===== config.mk =====
export PLATFORM = ihp-sg13g2
export DESIGN_NAME = truth_table_engine
export DESIGN_NICKNAME = d
export VERILOG_FILES = /design/src/rtl/tte_pkg.sv /design/src/rtl/sweep_counter.sv /design/src/rtl/truth_table_engine.sv
export SDC_FILE = /design/constraint.sdc
export NUM_CORES = 1
export LEC_CHECK = 0
export BUFFER_PORTS_ARGS = -buffer_cell sg13g2_buf_2
export CORE_AREA = 20 20 83 86
export DETAILED_ROUTE_END_ITERATION = 6
export DIE_AREA = 0 0 103 106
export GPL_ROUTABILITY_DRIVEN = 0
export MAX_ROUTING_LAYER = Metal4
export PLACE_DENSITY = 0.72
export SETUP_SLACK_MARGIN = 0.5
export SYNTH_ARGS = -nofsm -noshare
export SYNTH_HDL_FRONTEND = slang
export SYNTH_SLANG_ARGS = --single-unit

===== constraint.sdc =====
create_clock -name clk -period 2 [get_ports clk]
set_input_delay 0.2 -clock clk [delete_from_list [all_inputs] [get_ports clk]]
set_output_delay 0.2 -clock clk [all_outputs]
set_load 0.005 [all_outputs]

===== src/rtl/tte_pkg.sv =====
// Shared types and constants for the programmable truth-table engine.
package tte_pkg;

  typedef enum logic [1:0] {
    IDLE  = 2'd0,
    SWEEP = 2'd1,
    DONE  = 2'd2
  } tte_state_e;

  localparam logic MODE_LIVE  = 1'b0;
  localparam logic MODE_SWEEP = 1'b1;

  // Number of truth-table entries for an n-input function.
  function automatic int unsigned depth_of(input int unsigned n_in);
    return 32'(1) << n_in;
  endfunction

endpackage


===== src/rtl/sweep_counter.sv =====
// N-bit up-counter that walks the input space during an exhaustive sweep.
module sweep_counter #(
  parameter int unsigned W = 3
) (
  input  logic         clk,
  input  logic         rst,
  input  logic         clr,
  input  logic         en,
  output logic [W-1:0] count,
  output logic         terminal_c
);

  // Count register: clear wins over enable; wraps naturally at all-ones.
  always_ff @(posedge clk) begin
    if (rst || clr) begin
      count <= '0;
    end else if (en) begin
      count <= count + W'(1);
    end
  end

  // Terminal count: last vector of the input space is being applied.
  assign terminal_c = &count;

endmodule


===== src/rtl/truth_table_engine.sv =====
// Serially loadable N-input truth table with live evaluation and minterm sweep.
module truth_table_engine
  import tte_pkg::*;
#(
  parameter int unsigned N_IN = 3
) (
  input  logic            clk,
  input  logic            rst,
  input  logic            load_en,
  input  logic            load_bit,
  input  logic            mode,
  input  logic            start,
  input  logic [N_IN-1:0] in_vec,
  output logic            X,
  output logic [N_IN-1:0] sweep_vec,
  output logic            busy,
  output logic            done,
  output logic [N_IN:0]   ones_count
);

  localparam int unsigned DEPTH = depth_of(N_IN);

  tte_state_e       state_q;
  logic [DEPTH-1:0] table_q;
  logic             start_go_c;
  logic             cnt_en_c;
  logic             terminal_c;

  // Start is honoured only from IDLE in sweep mode and loses to a load.
  assign start_go_c = (state_q == IDLE) && start && !load_en && (mode == MODE_SWEEP);
  assign cnt_en_c   = (state_q == SWEEP);

  sweep_counter #(
    .W (N_IN)
  ) u_sweep_counter (
    .clk        (clk),
    .rst        (rst),
    .clr        (start_go_c),
    .en         (cnt_en_c),
    .count      (sweep_vec),
    .terminal_c (terminal_c)
  );

  // Control FSM, table shift register and registered outputs.
  always_ff @(posedge clk) begin
    if (rst) begin
      state_q    <= IDLE;
      table_q    <= '0;
      X          <= 1'b0;
      busy       <= 1'b0;
      done       <= 1'b0;
      ones_count <= '0;
    end else begin
      case (state_q)
        IDLE: begin
          done <= 1'b0;
          if (mode == MODE_LIVE) begin
            X <= table_q[in_vec];
          end
          if (load_en) begin
            table_q <= {table_q[DEPTH-2:0], load_bit};
          end else if (start_go_c) begin
            state_q    <= SWEEP;
            busy       <= 1'b1;
            ones_count <= '0;
          end
        end
        SWEEP: begin
          X          <= table_q[sweep_vec];
          ones_count <= ones_count + (N_IN+1)'(table_q[sweep_vec]);
          if (terminal_c) begin
            state_q <= DONE;
            done    <= 1'b1;
          end
        end
        DONE: begin
          state_q <= IDLE;
          busy    <= 1'b0;
          done    <= 1'b0;
        end
        default: begin
          state_q <= IDLE;
          busy    <= 1'b0;
          done    <= 1'b0;
        end
      endcase
    end
  end

endmodule


* After elaboration in Yosys (flattened, before gate mapping)
Cells that the tools add are included.
** Operators by class
- Add/subtract/negate cells :: 2
- Multipliers :: 0
- Div/mod/pow operators :: 0
- Order comparisons :: 2
- Eq/ne operators :: 5
- Shift-type cells :: 0
- Multiplexer cells :: 16
- Bitwise operators :: 1
- Reductions and logical operators :: 14
** Operators by type and width (count)
- $reduce_and A3 Y1 :: 4
- $lt A3 B4 Y1 const B :: 2
- $mux W4 :: 2
- $pmux W4 S2 :: 1
- $bmux W1 S3 :: 2
- $mux W2 :: 3
- $mux W1 :: 5
- $add A4 B1 Y4 :: 1
- $ne A2 B1 Y1 const B :: 2
- $ne A2 B2 Y1 const B :: 2
- $pmux W1 S2 :: 2
- $pmux W2 S2 :: 1
- $reduce_and A2 Y1 :: 2
- $add A3 B1 Y3 const B :: 1
- $logic_and A1 B1 Y1 :: 3
- $eq A2 B1 Y1 const B :: 1
- $logic_not A2 Y1 :: 1
- $reduce_bool A2 Y1 :: 1
- $reduce_or A2 Y1 :: 1
- $logic_not A1 Y1 :: 1
- $logic_or A1 B1 Y1 :: 1
- $not A1 Y1 :: 1
** Word-level totals
- Register bits after elaboration :: 20
- Bits in latches :: 0
- RAM bits :: 0
- ROM bits :: 0
- Bits of input ports :: 9
- Output and inout port bits :: 10
- Logic and storage cells :: 47
- Memories :: 0

* Logic depth before layout (Yosys ltp)
Gate-level depths: netlist of the first run.
- Word-level depth :: 7
- Mapped depth :: 5
- Mapped depth without buffers :: 4

* By module
Synthesis of the first run repeated with hierarchy kept, for this count alone.
** Second synthesis, totals
- Cells, all modules :: 97
- Area total of the unflattened synthesis :: 1928.7 um^2
** Modules (own cells, without submodules)
- truth_table_engine :: instances 1, cells an instance 84, area each 1667.4 um^2, sequential area each 832.8 um^2
- sweep_counter :: instances 1, cells an instance 13, area each 261.3 um^2, sequential area each 147.0 um^2

* Worst setup path after synthesis of the first run
No wires, ideal clock.
- Path type :: register -> register
- Start point :: reg u_sweep_counter.count[0]
- End point :: reg ones_count[1]
- Library setup time :: 0.122 ns
- Arrival time :: 0.928 ns
- Slack :: 0.950 ns
- Stages on the path, launching flop included :: 6
- Path buffers :: 1
- Period minus slack after synthesis :: 1.050 ns
- Cell sequence :: dfrbpq_1 -> buf_16 -> mux2_1 -> mux4_1 -> nand3_1 -> mux2_1
** On the way
- Word-level cells in the longest chain between the ends :: 4
** RTL lines
- from (decl) :: line sweep_counter.sv:9 : output logic [W-1:0] count,
- from (signal assigned) :: line sweep_counter.sv:18 : count <= count + W'(1);
- $bmux W1 S3 :: line truth_table_engine.sv:70 : ones_count <= ones_count + (N_IN+1)'(table_q[sweep_vec]);
- $mux W1 (implied by the code) :: line truth_table_engine.sv:70
- $add A4 B1 Y4 :: line truth_table_engine.sv:70
- $pmux W4 S2 :: line truth_table_engine.sv:54 : case (state_q)
- to (signal assigned) :: line truth_table_engine.sv:70
- to (decl) :: line truth_table_engine.sv:18 : output logic [N_IN:0] ones_count
Every way passes these cells. The select of a mux whose other input is x is not followed.
A chain may end at the register's enable or synchronous reset.

* Worst setup path in the final report of the first run
Ends and elaborated chain as after synthesis.

==> results.md, run 1 <==
- Global routing usage on Metal2: 0.125
- Core footprint: 0.00377 mm2
- Endpoint class of the critical path: flip-flop
- TAP cells: 0
- Sum of routed wire segments on Metal2: 1.79 mm
- Final period util: 0.542
- Count of port buffers added during placement: 18
- Least setup slack across all paths after layout: 915 ps
- CP delay by family, top: multiplexers
- Simple-gate area share of the yosys netlist: 0.191
- Slew at the pin with the worst max-slew slack: 313 ps
- Register area share after synthesis: 0.509
- Placement-stage cell area: 0.00218 mm2
- Syn-to-layout area delta: 15.6%
- Height of the die: 106 um
- Register-to-register path setup slack: 920 ps
- Required @ worst endpoint: 2080 ps
- Crit path depth: 4
- Pre-CTS setup slack: 927 ps
- Post-synthesis compound-gate area fraction: 0.101
- Final Max Slew Viols: 0
- Gates resized, CTS repair: 0
- Fraction of final layout cells with drive strength greater than 1: 0.163
- Routed wire length: 3.16 mm
- Worst vdd ir: 2.11 mV
- Metal3 usage: 0.0622
- Ports: 19
- Via count of the first global-routing pass: 893
- Data arrival at the endpoint of the critical path: 1170 ps
- Classification of the worst setup path: flip-flop to flip-flop
- Routed wire length per instance: 21.5 um
- CTS sink count: 20
- Worst Hold Depth: 2
- CTS root buf: sg13g2_buf_2
- Source-to-sink clock delay at the later pin of the worst-skew pair: 190 ps
- Max_cap viols: 0
- Max-fanout violation count: 0
- Most numerous cell on the critical path: sg13g2_mux2_1
- CTS clock-pin slew for the worst setup and hold paths: 60 ps
- Number of setup buffers added after CTS: 0
- Total of flip-flops plus latches after synthesis: 20
- Setup violations, final: 0
- Maximum fanout count along the critical path: 7
- Detailed Place HPWL: 2.54 mm
- Number of unique standard cell types used by synthesis: 25
- Largest family of logic cells by synthesized area: simple AND/OR/NAND/NOR gates
- Number of antenna diodes: 0
- Post-route cell area: 0.00222 mm2
- Hold-fix buffers, CTS: 0
- Leakage power: 0.102 uW
- Maximum clock insertion buffer count: 2
- Summed negative setup slack over all endpoints: 0 ps
- Outcome: completed
- Hold violation total from the final report: 0
- Die Outline Area: 0.0109 mm2
- Time the final worst path needs with I/O delays and setup: 1080 ps
- Total number of vias: 838
- Multiplexer share of the synthesized area: 0.116
- Starting DRC count in detailed routing: 34
- Pwr/cell area: 328 mW/mm2
- Post-route DRC violation count: 0
- Post-Route Hold Slack: 172 ps
- Relative slew slack: 0.875
- Largest net degree at the start of global routing: 9
- Number of nets in the layout: 158
- Wire length of the first global-routing pass: 5.24 mm
- Number of instances in the synthesized netlist: 104
- Post-layout utilization of the core: 0.589
- Overflow after GRT: 0
- Initial Util: 0.510
- RSZ-0062 raised after global routing: no
- GRT Total Usage: 0.0624
- Cell-by-cell listing of the critical path: mux2_1 > mux4_1 > nand3_1 > mux2_1
- XOR/XNOR share of the synthesized area: 0.0226
- Bufs and invs on worst path: 0
- Die width: 103 um
- Pre-Repair DR Iteration Count: 4
- Num CTS Buffers: 5
- Post-synthesis area per instance: 18.5 um2
- Metal4 routed wirelength: 53 um
- Startpoint kind of the worst setup timing path: flip-flop
- Total length of routed Metal3 wires: 1.32 mm
- Crit-path slowest cell: sg13g2_dfrbpq_1
- H-tree depth reported by CTS: 2
- Post-Syn Area: 0.00192 mm2
- Rows: 16
- Class of the most critical hold timing path: primary input to flip-flop
- Total number of yosys warnings: 1
- Metal4 GRT Util: 0
- CP peak stage delay: 270 ps
- Number of antenna-violating nets in the routed design: 0
- Achievable frequency: 922 MHz
- Clock tree from TritonCTS: built
- Worst Clk Skew: 5.10 ps
- Number of antenna violations at the first check in global routing: 0
- Via density per instance: 5.70
- Reg2reg path depth: 4
- Number of fill cells: 222
- Most crowded layer after global routing: Metal2
## state kept, by name (all words and copies together), names as in the netlist
register	cells
table_q	8
ones_count	4
u_sweep_counter.count	3
state_q	2
X	1
busy	1
done	1
## report_power, final
group / switching [uW] / internal [uW] / total (uW)
combinational: 27.0 / 22.0 / 49.0
clock: 79.6 / 49.7 / 129
sequential: 4.59 / 546 / 550
## through the flow
| stage | std cells | power [uW] |
|---|---|---|
| 2_1_floorplan | 123 | 597 |
| 3_3_place_gp | 142 | 606 |
| 3_5_place_dp | 142 | 607 |
| 4_1_cts | 147 | 734 |
| 5_1_grt | 147 | 753 |
| 6_report | 147 | 729 |
## cell families after synthesis
logic type | after synthesis
AND/OR/NAND/NOR | 42
AO/OA/AOI/OAI | 20
flip-flops | 20
multiplexers | 9
buffers and inverters | 9
XOR/XNOR | 3
other | 1
## metal layers
metal | share of wire | vias to the layer above
Metal5 | 0 | -
Metal4 | 0.017 | 0
Metal3 | 0.42 | 20
Metal2 | 0.57 | 367
Metal1 | - | 451
## cell type report
type / instances / area (um2) / share of cell area
Inverter: 6 / 32.7 / 0.0147
Multi-Input combinational cell: 74 / 827 / 0.372
Timing Repair Buffer: 22 / 192 / 0.0865
Tie cell: 20 / 145 / 0.0653
Sequential cell: 20 / 980 / 0.441
Clock buffer: 5 / 45.4 / 0.0204
## cells in the final DEF, fill, tap and decap left out
| master | count |
|---|---|
| sg13g2_nand2b_1 | 2 |
| sg13g2_xor2_1 | 2 |
| sg13g2_or2_1 | 2 |
| sg13g2_a21o_1 | 3 |
| sg13g2_xnor2_1 | 1 |
| sg13g2_nor4_1 | 1 |
| sg13g2_buf_2 | 23 |
| sg13g2_nor2_2 | 1 |
| sg13g2_tiehi | 20 |
| sg13g2_mux4_1 | 3 |
| sg13g2_inv_1 | 6 |
| sg13g2_a21oi_1 | 14 |
| sg13g2_nand3b_1 | 2 |
| sg13g2_nand3_1 | 12 |
| sg13g2_a22oi_1 | 1 |
| sg13g2_nor3_1 | 2 |
| sg13g2_nor2b_1 | 2 |
| sg13g2_mux2_1 | 6 |
| sg13g2_o21ai_1 | 2 |
| sg13g2_dfrbpq_1 | 20 |
| sg13g2_nand2_1 | 11 |
| sg13g2_nor2_1 | 5 |
| sg13g2_buf_1 | 4 |
| sg13g2_nand4_1 | 2 |
## cells in the mapped netlist, drive strengths merged
| cell | number | share of area |
|---|---|---|
| or2 | 2 | 0.0094 |
| nor3 | 2 | 0.0094 |
| dfrbpq | 20 | 0.51 |
| nand3b | 2 | 0.013 |
| tiehi | 1 | 0.0038 |
| inv | 6 | 0.017 |
| buf | 3 | 0.040 |
| nor2 | 6 | 0.025 |
| xnor2 | 1 | 0.0075 |
| nand2b | 2 | 0.0094 |
| nor4 | 1 | 0.0057 |
| mux2 | 6 | 0.057 |
| nand2 | 11 | 0.042 |
| nor2b | 2 | 0.0094 |
| a21o | 3 | 0.020 |
| a22oi | 1 | 0.0056 |
| a21oi | 14 | 0.066 |
| mux4 | 3 | 0.059 |
| o21ai | 2 | 0.0094 |
| nand4 | 2 | 0.011 |
| nand3 | 12 | 0.057 |
| xor2 | 2 | 0.015 |
## final timing paths
path                         to                     start
setup / recovery  ones_count[1]  u_sweep_counter.count[0]
setup reg to reg  ones_count[1]  u_sweep_counter.count[0]
hold / removal                X                       rst
hold reg to reg            done                      done
No activity file was read; power rests on OpenSTA's default activity.
==> run 2, diff against run 1 <==
--- a/config.mk
+++ b/config.mk
@@ -6,12 +6,12 @@
 export NUM_CORES = 1
 export LEC_CHECK = 0
 export BUFFER_PORTS_ARGS = -buffer_cell sg13g2_buf_2
-export CORE_AREA = 20 20 83 86
+export CORE_AREA = 20 20 84 87
 export DETAILED_ROUTE_END_ITERATION = 6
-export DIE_AREA = 0 0 103 106
+export DIE_AREA = 0 0 104 107
 export GPL_ROUTABILITY_DRIVEN = 0
 export MAX_ROUTING_LAYER = Metal4
-export PLACE_DENSITY = 0.72
+export PLACE_DENSITY = 0.73
 export SETUP_SLACK_MARGIN = 0.5
 export SYNTH_ARGS = -nofsm -noshare
 export SYNTH_HDL_FRONTEND = slang
==> constraint.sdc (replaced) <==
create_clock -name clk -period 0.99 [get_ports clk]
set_input_delay 0.099 -clock clk [delete_from_list [all_inputs] [get_ports clk]]
set_output_delay 0.099 -clock clk [all_outputs]
set_load 0.005 [all_outputs]
==> results.md, run 2 (synthesized netlist as in run 1, its figures left out) <==
- Pre-Repair DR Iteration Count: 4 (unchanged)
- Setup violations, final: 4 (+4)
- TAP cells: 0 (unchanged)
- Crit-path slowest cell: sg13g2_mux4_1
- Worst r2r dst: ones_count[0]
- Placement-stage cell area: 0.00222 mm2 (+1.9%)
- Switching power of the nets: 251 uW (+130%)
- Wire length of the first global-routing pass: 5.57 mm (+6.2%)
- Number of standard cells in the final layout excluding fillers: 170 (+16%)
- CTS clock-pin slew for the worst setup and hold paths: 60 ps (about the same)
- Rows: 17 (+1)
- Sequential share of power: 0.717 (-0.038)
- Register-to-register path setup slack: -50 ps (-970 ps)
- GRT Total Usage: 0.0668 (+0.00444)
- Data arrival at the endpoint of the critical path: 1120 ps (-50 ps)
- Number of cells after detailed placement: 146 (+2.8%)
- Pwr/cell area: 616 mW/mm2 (+88%)
- Reg2reg path depth: 5 (+1)
- Reg-to-Reg Start: u_sweep_counter.count[0]
- Final period util: 1.05 (+0.512)
- Combinational share of power: 0.083 (+0.016)
- Max_cap viols: 0 (unchanged)
- Worst Setup EP: ones_count[0]
- Post-route DRC violation count: 0 (unchanged)
- CTS root buf: sg13g2_buf_2
- Achievable frequency: 958 MHz (+3.9%)
- Required @ worst endpoint: 1070 ps (-1010 ps)
- Initial Util: 0.469 (-0.0408)
- Maximum clock insertion buffer count: 2 (unchanged)
- Fraction of power spent switching nets: 0.162 (+0.00942)
- Internal power: 1300 uW (+110%)
- Post-route cell area: 0.00252 mm2 (+13%)
- Global routing usage on Metal2: 0.139 (+0.0135)
- Endpoint class of the critical path: flip-flop
- Routed wire length per instance: 22.0 um (+2.4%)
- CP delay by family, top: multiplexers
- Via density per instance: 5.48 (-3.8%)
- Post-layout utilization of the core: 0.614 (+0.0254)
- CTS sink count: 20 (unchanged)
- Detailed Place HPWL: 2.63 mm (+3.5%)
- Slew at the pin with the worst max-slew slack: 216 ps (-96.9 ps)
- Num CTS Buffers: 5 (unchanged)
- Starting DRC count in detailed routing: 99 (+190%)
- Crit path depth: 5 (+1)
- Height of the die: 107 um (+0.94%)
- CP peak stage delay: 240 ps (-30 ps)
- Leakage power: 0.111 uW (+9.0%)
- Registers with the most flip-flops: table_q (8), ones_count (4), u_sweep_counter.count (3)
- Max-fanout violation count: 0 (unchanged)
- Max reg flops: 8 (unchanged)
- Syn-to-layout area delta: 31.0%
- Bufs and invs on worst path: 1 (+1)
- Number of fill cells: 220 (-0.90%)
- Ports: 19 (unchanged)
- Total number of vias: 932 (+11%)
- Core footprint: 0.00410 mm2 (+8.7%)
- Worst Clk Skew: 12.4 ps (+7.33 ps)
- Die width: 104 um (+0.97%)
- Number of nets in the layout: 178 (+13%)
- Failing checks: negative setup slack
- Most frequent standard cell in the layout excluding fill and tap cells: sg13g2_buf_2
- Register bank with the most flops: table_q
- Worst vdd ir: 6.81 mV (+220%)
- Setup crit start: u_sweep_counter.count[0]
- Number of antenna diodes: 0 (unchanged)
- Metal3 usage: 0.0607 (-0.00147)
- Class of the most critical hold timing path: primary input to flip-flop
- Hold violation total from the final report: 0 (unchanged)
- Classification of the worst setup path: flip-flop to flip-flop
- Die Outline Area: 0.0111 mm2 (+1.9%)
- Outcome: complete, but fails checks
- Post-Route Hold Slack: 71.9 ps (-100 ps)
- Time the final worst path needs with I/O delays and setup: 1040 ps (-40.9 ps)
- Via count of the first global-routing pass: 931 (+4.3%)
- Metal4 GRT Util: 0.00368 (+0.00368)
- Clk pwr share: 0.201 (+0.023)
- Most crowded layer after global routing: Metal2
- H-tree depth reported by CTS: 2 (unchanged)
- Cell-by-cell listing of the critical path: mux2_1 > mux4_1 > buf_2 > a21o_1 > a21oi_1
- Count of port buffers added during placement: 18 (unchanged)
- RSZ-0062 raised after global routing: yes
- Routed wire length: 3.74 mm (+18%)
- Least setup slack across all paths after layout: -53.8 ps (-969 ps)
- Maximum fanout count along the critical path: 5 (-2)
- Largest net degree at the start of global routing: 9 (unchanged)
- Number of antenna-violating nets in the routed design: 0 (unchanged)
- Number of antenna violations at the first check in global routing: 0 (unchanged)
- Pre-CTS setup slack: -31.6 ps (-959 ps)
- Fraction of final layout cells with drive strength greater than 1: 0.312 (+0.148)
- Relative slew slack: 0.914 (+0.0386)
- Clock tree from TritonCTS: built
- Startpoint kind of the worst setup timing path: flip-flop
- Final Max Slew Viols: 0 (unchanged)
- Most frequent cells in the layout: sg13g2_buf_2 (28), sg13g2_tiehi (20), sg13g2_buf_1 (19), sg13g2_dfrbpq_1 (13), sg13g2_nand3_1 (12)
- Overflow after GRT: 0 (unchanged)
- Source-to-sink clock delay at the later pin of the worst-skew pair: 200 ps (about the same)
-- run 2: worst min path at each step --
stage,start,to,depth (start not counted)
finish,rst,busy,2
global route,rst,busy,2
floorplan,rst,table_q[6],1
detailed placement,rst,state_q[0],2
CTS,rst,busy,2
global placement,rst,state_q[0],2
-- run 2: what timing repair did --
action | in CTS | in global routing
cloned | 0 | 0
endpoints found under the setup margin | 30 | 30
setup buffers | 14 | 2
pin swaps | 11 | 10
resized for setup | 18 | 10
hold buffers | 0 | 0
-- run 2: area by class of cell --
type	count	area, um2	area share
clock buffers	8	67.1	0.0266
repair buffers	42	396	0.157
inverters	6	32.7	0.0130
tie cells	20	145	0.0576
flip-flops and latches	20	992	0.394
multi-input cells	74	887	0.352
-- run 2: worst register-to-register path: cells and delay by family (launching register included) --
kind	cells	stage delay (ps)
AO/OA/AOI/OAI	2	180
flip-flops	1	230
buffers and inverters	1	110
multiplexers	2	410
-- run 2: power groups by stage --
stage	Clock, uW	Combinational [uW]	Sequential [uW]
2_1_floorplan	0	82.8	1130
3_3_place_gp	0	98.2	1130
3_5_place_dp	0	99.8	1130
4_1_cts	327	120	1110
5_1_grt	355	139	1110
6_report	311	128	1110
-- run 2: stage by stage --
stage / total power (uW) / setup TNS (ps)
after floorplan: 1210 / -22.4
after global placement: 1230 / 0
after detailed placement: 1230 / -45.5
after CTS: 1560 / -79.5
after global routing: 1600 / -416
final: 1550 / -125
-- run 2: routing by layer --
layer,part of all wire,wire (um)
Metal5,0,0
Metal3,0.37,1390
Metal2,0.60,2250
Metal4,0.028,105
==> run 3, diff against run 2 <==
--- a/config.mk
+++ b/config.mk
@@ -16,3 +16,4 @@
 export SYNTH_ARGS = -nofsm -noshare
 export SYNTH_HDL_FRONTEND = slang
 export SYNTH_SLANG_ARGS = --single-unit
+export TNS_END_PERCENT = 50
==> results.md, run 3 (synthesized netlist as in run 1, its figures left out) <==
- Fraction of final layout cells with drive strength greater than 1: 0.272 (-0.0402)
- Num CTS Buffers: 5 (unchanged)
- Max reg flops: 8 (unchanged)
- Number of antenna violations at the first check in global routing: 0 (unchanged)
- Most frequent standard cell in the layout excluding fill and tap cells: sg13g2_buf_2
- Summed negative setup slack over all endpoints: -151 ps (-25.9 ps)
- Classification of the worst setup path: flip-flop to flip-flop
- Maximum clock insertion buffer count: 2 (unchanged)
- Via density per instance: 5.32 (-2.9%)
- CTS root buf: sg13g2_buf_2
- Initial Util: 0.469 (unchanged)
- Worst r2r dst: ones_count[3]
- Most frequent cells in the layout: sg13g2_buf_2 (23), sg13g2_tiehi (20), sg13g2_buf_1 (14), sg13g2_dfrbpq_1 (13), sg13g2_nand3_1 (12)
- RSZ-0062 raised after global routing: yes
- Final Max Slew Viols: 0 (unchanged)
- Detailed Place HPWL: 2.70 mm (+2.7%)
- Outcome: complete, but fails checks
- Leakage power: 0.115 uW (+4.3%)
- TAP cells: 0 (unchanged)
- Ports: 19 (unchanged)
- Height of the die: 107 um (unchanged)
- Data arrival at the endpoint of the critical path: 1100 ps (-20 ps)
- Post-Route Hold Slack: 69.9 ps (-2.06 ps)
- Worst Hold Depth: 2 (unchanged)
- Required @ worst endpoint: 1050 ps (-20 ps)
- Count of port buffers added during placement: 18 (unchanged)
- Class of the most critical hold timing path: primary input to flip-flop
- Clock tree from TritonCTS: built
- Achievable frequency: 965 MHz (+0.70%)
- Routed wire length per instance: 22.0 um (-0.28%)
- Syn-to-layout area delta: 27.9%
- Total power: 1550 uW (-0.30%)
- Worst vdd ir: 6.15 mV (-9.7%)
- Die Outline Area: 0.0111 mm2 (unchanged)
- Total number of vias: 862 (-7.5%)
- Registers with the most flip-flops: table_q (8), ones_count (4), u_sweep_counter.count (3)
- Maximum fanout count along the critical path: 7 (+2)
- Worst Clk Skew: 10.1 ps (-2.34 ps)
- Reg2reg path depth: 4 (-1)
- Source-to-sink clock delay at the later pin of the worst-skew pair: 200 ps (about the same)
- Placement-stage cell area: 0.00222 mm2 (unchanged)
- Setup violations, final: 5 (+1)
- Rows: 17 (unchanged)
- Number of nets in the layout: 170 (-4.5%)
- Largest net degree at the start of global routing: 9 (unchanged)
- H-tree depth reported by CTS: 2 (unchanged)
- Max-fanout violation count: 0 (unchanged)
- Endpoint class of the critical path: flip-flop
- CTS sink count: 20 (unchanged)
- Number of antenna-violating nets in the routed design: 0 (unchanged)
- Slew at the pin with the worst max-slew slack: 203 ps (-13.8 ps)
- Max_cap viols: 0 (unchanged)
- Via count of the first global-routing pass: 859 (-7.7%)
- Failing checks: negative setup slack
- Final period util: 1.05 (-0.00731)
- Reg-to-Reg Start: u_sweep_counter.count[0]
- Register bank with the most flops: table_q
- CTS clock-pin slew for the worst setup and hold paths: 70 ps (about the same)
- Min-delay src: rst
- Overflow after GRT: 0 (unchanged)
- Core footprint: 0.00410 mm2 (unchanged)
- Routed wire length: 3.56 mm (-5.0%)
- Register-to-register path setup slack: -50 ps (about the same)
- Wire length of the first global-routing pass: 5.49 mm (-1.3%)
- Post-route DRC violation count: 0 (unchanged)
- Number of antenna diodes: 0 (unchanged)
- Relative slew slack: 0.919 (+0.00549)
- Hold violation total from the final report: 0 (unchanged)
- Die width: 104 um (unchanged)
- Least setup slack across all paths after layout: -46.5 ps (+7.24 ps)
- Worst Setup EP: ones_count[3]
- GRT Total Usage: 0.0660 (-0.000810)
- Pwr/cell area: 629 mW/mm2 (+2.1%)
- Startpoint kind of the worst setup timing path: flip-flop
- Starting DRC count in detailed routing: 55 (-44%)
- Post-route cell area: 0.00246 mm2 (-2.4%)
- Time the final worst path needs with I/O delays and setup: 1040 ps (-7.24 ps)
- Pre-Repair DR Iteration Count: 4 (unchanged)
- Setup crit start: u_sweep_counter.count[0]
run 3: through the flow:
step / std cells / setup WS (ps) / util
after global routing: 162 / -93.4 / 0.600
after CTS: 160 / -30.8 / 0.585
after global placement: 146 / 21.8 / 0.541
final: 162 / -46.5 / 0.600
after floorplan: 123 / -16.0 / -
after detailed placement: 146 / -10.3 / 0.541
run 3: final cells by class:
class                      instances  area (um2)
clock buffer                       8        67.1
multi-input combinational         74         862
fill                             221        1640
sequential                        20         992
tie                               20         145
inverter                           6        32.7
timing repair buffer              34         361
run 3: layer usage:
layer	GRT usage	vias up	wire length (um)
Metal2	0.141	367	2200
Metal3	0.0591	18	1250
Metal1	-	477	-
Metal5	-	-	0
Metal4	0.000921	0	98
run 3: what timing repair did:
item,in CTS,in global routing
hold buffers,0,0
setup buffers,6,2
hold endpoints to repair,0,0
resized for setup,12,7
pin swaps,16,9
endpoints found under the setup margin,30,30
run 3: where the power goes:
part	switching [uW]	internal [uW]
clock network	177	134
logic	62.5	59.9
registers	9.54	1100
run 3: worst min-delay path by stage:
stage | slack, ps | end
floorplan | 150 | table_q[6]
finish | 70 | X
detailed placement | 270 | X
CTS | 60 | X
global route | 50 | busy
global placement | 270 | X
run 3: critical path: stages (launching register included):
cell and delay [ps]:
sg13g2_dfrbpq_2 240, sg13g2_mux2_1 170, sg13g2_mux4_1 270, sg13g2_a21o_1 150, sg13g2_o21ai_1 80
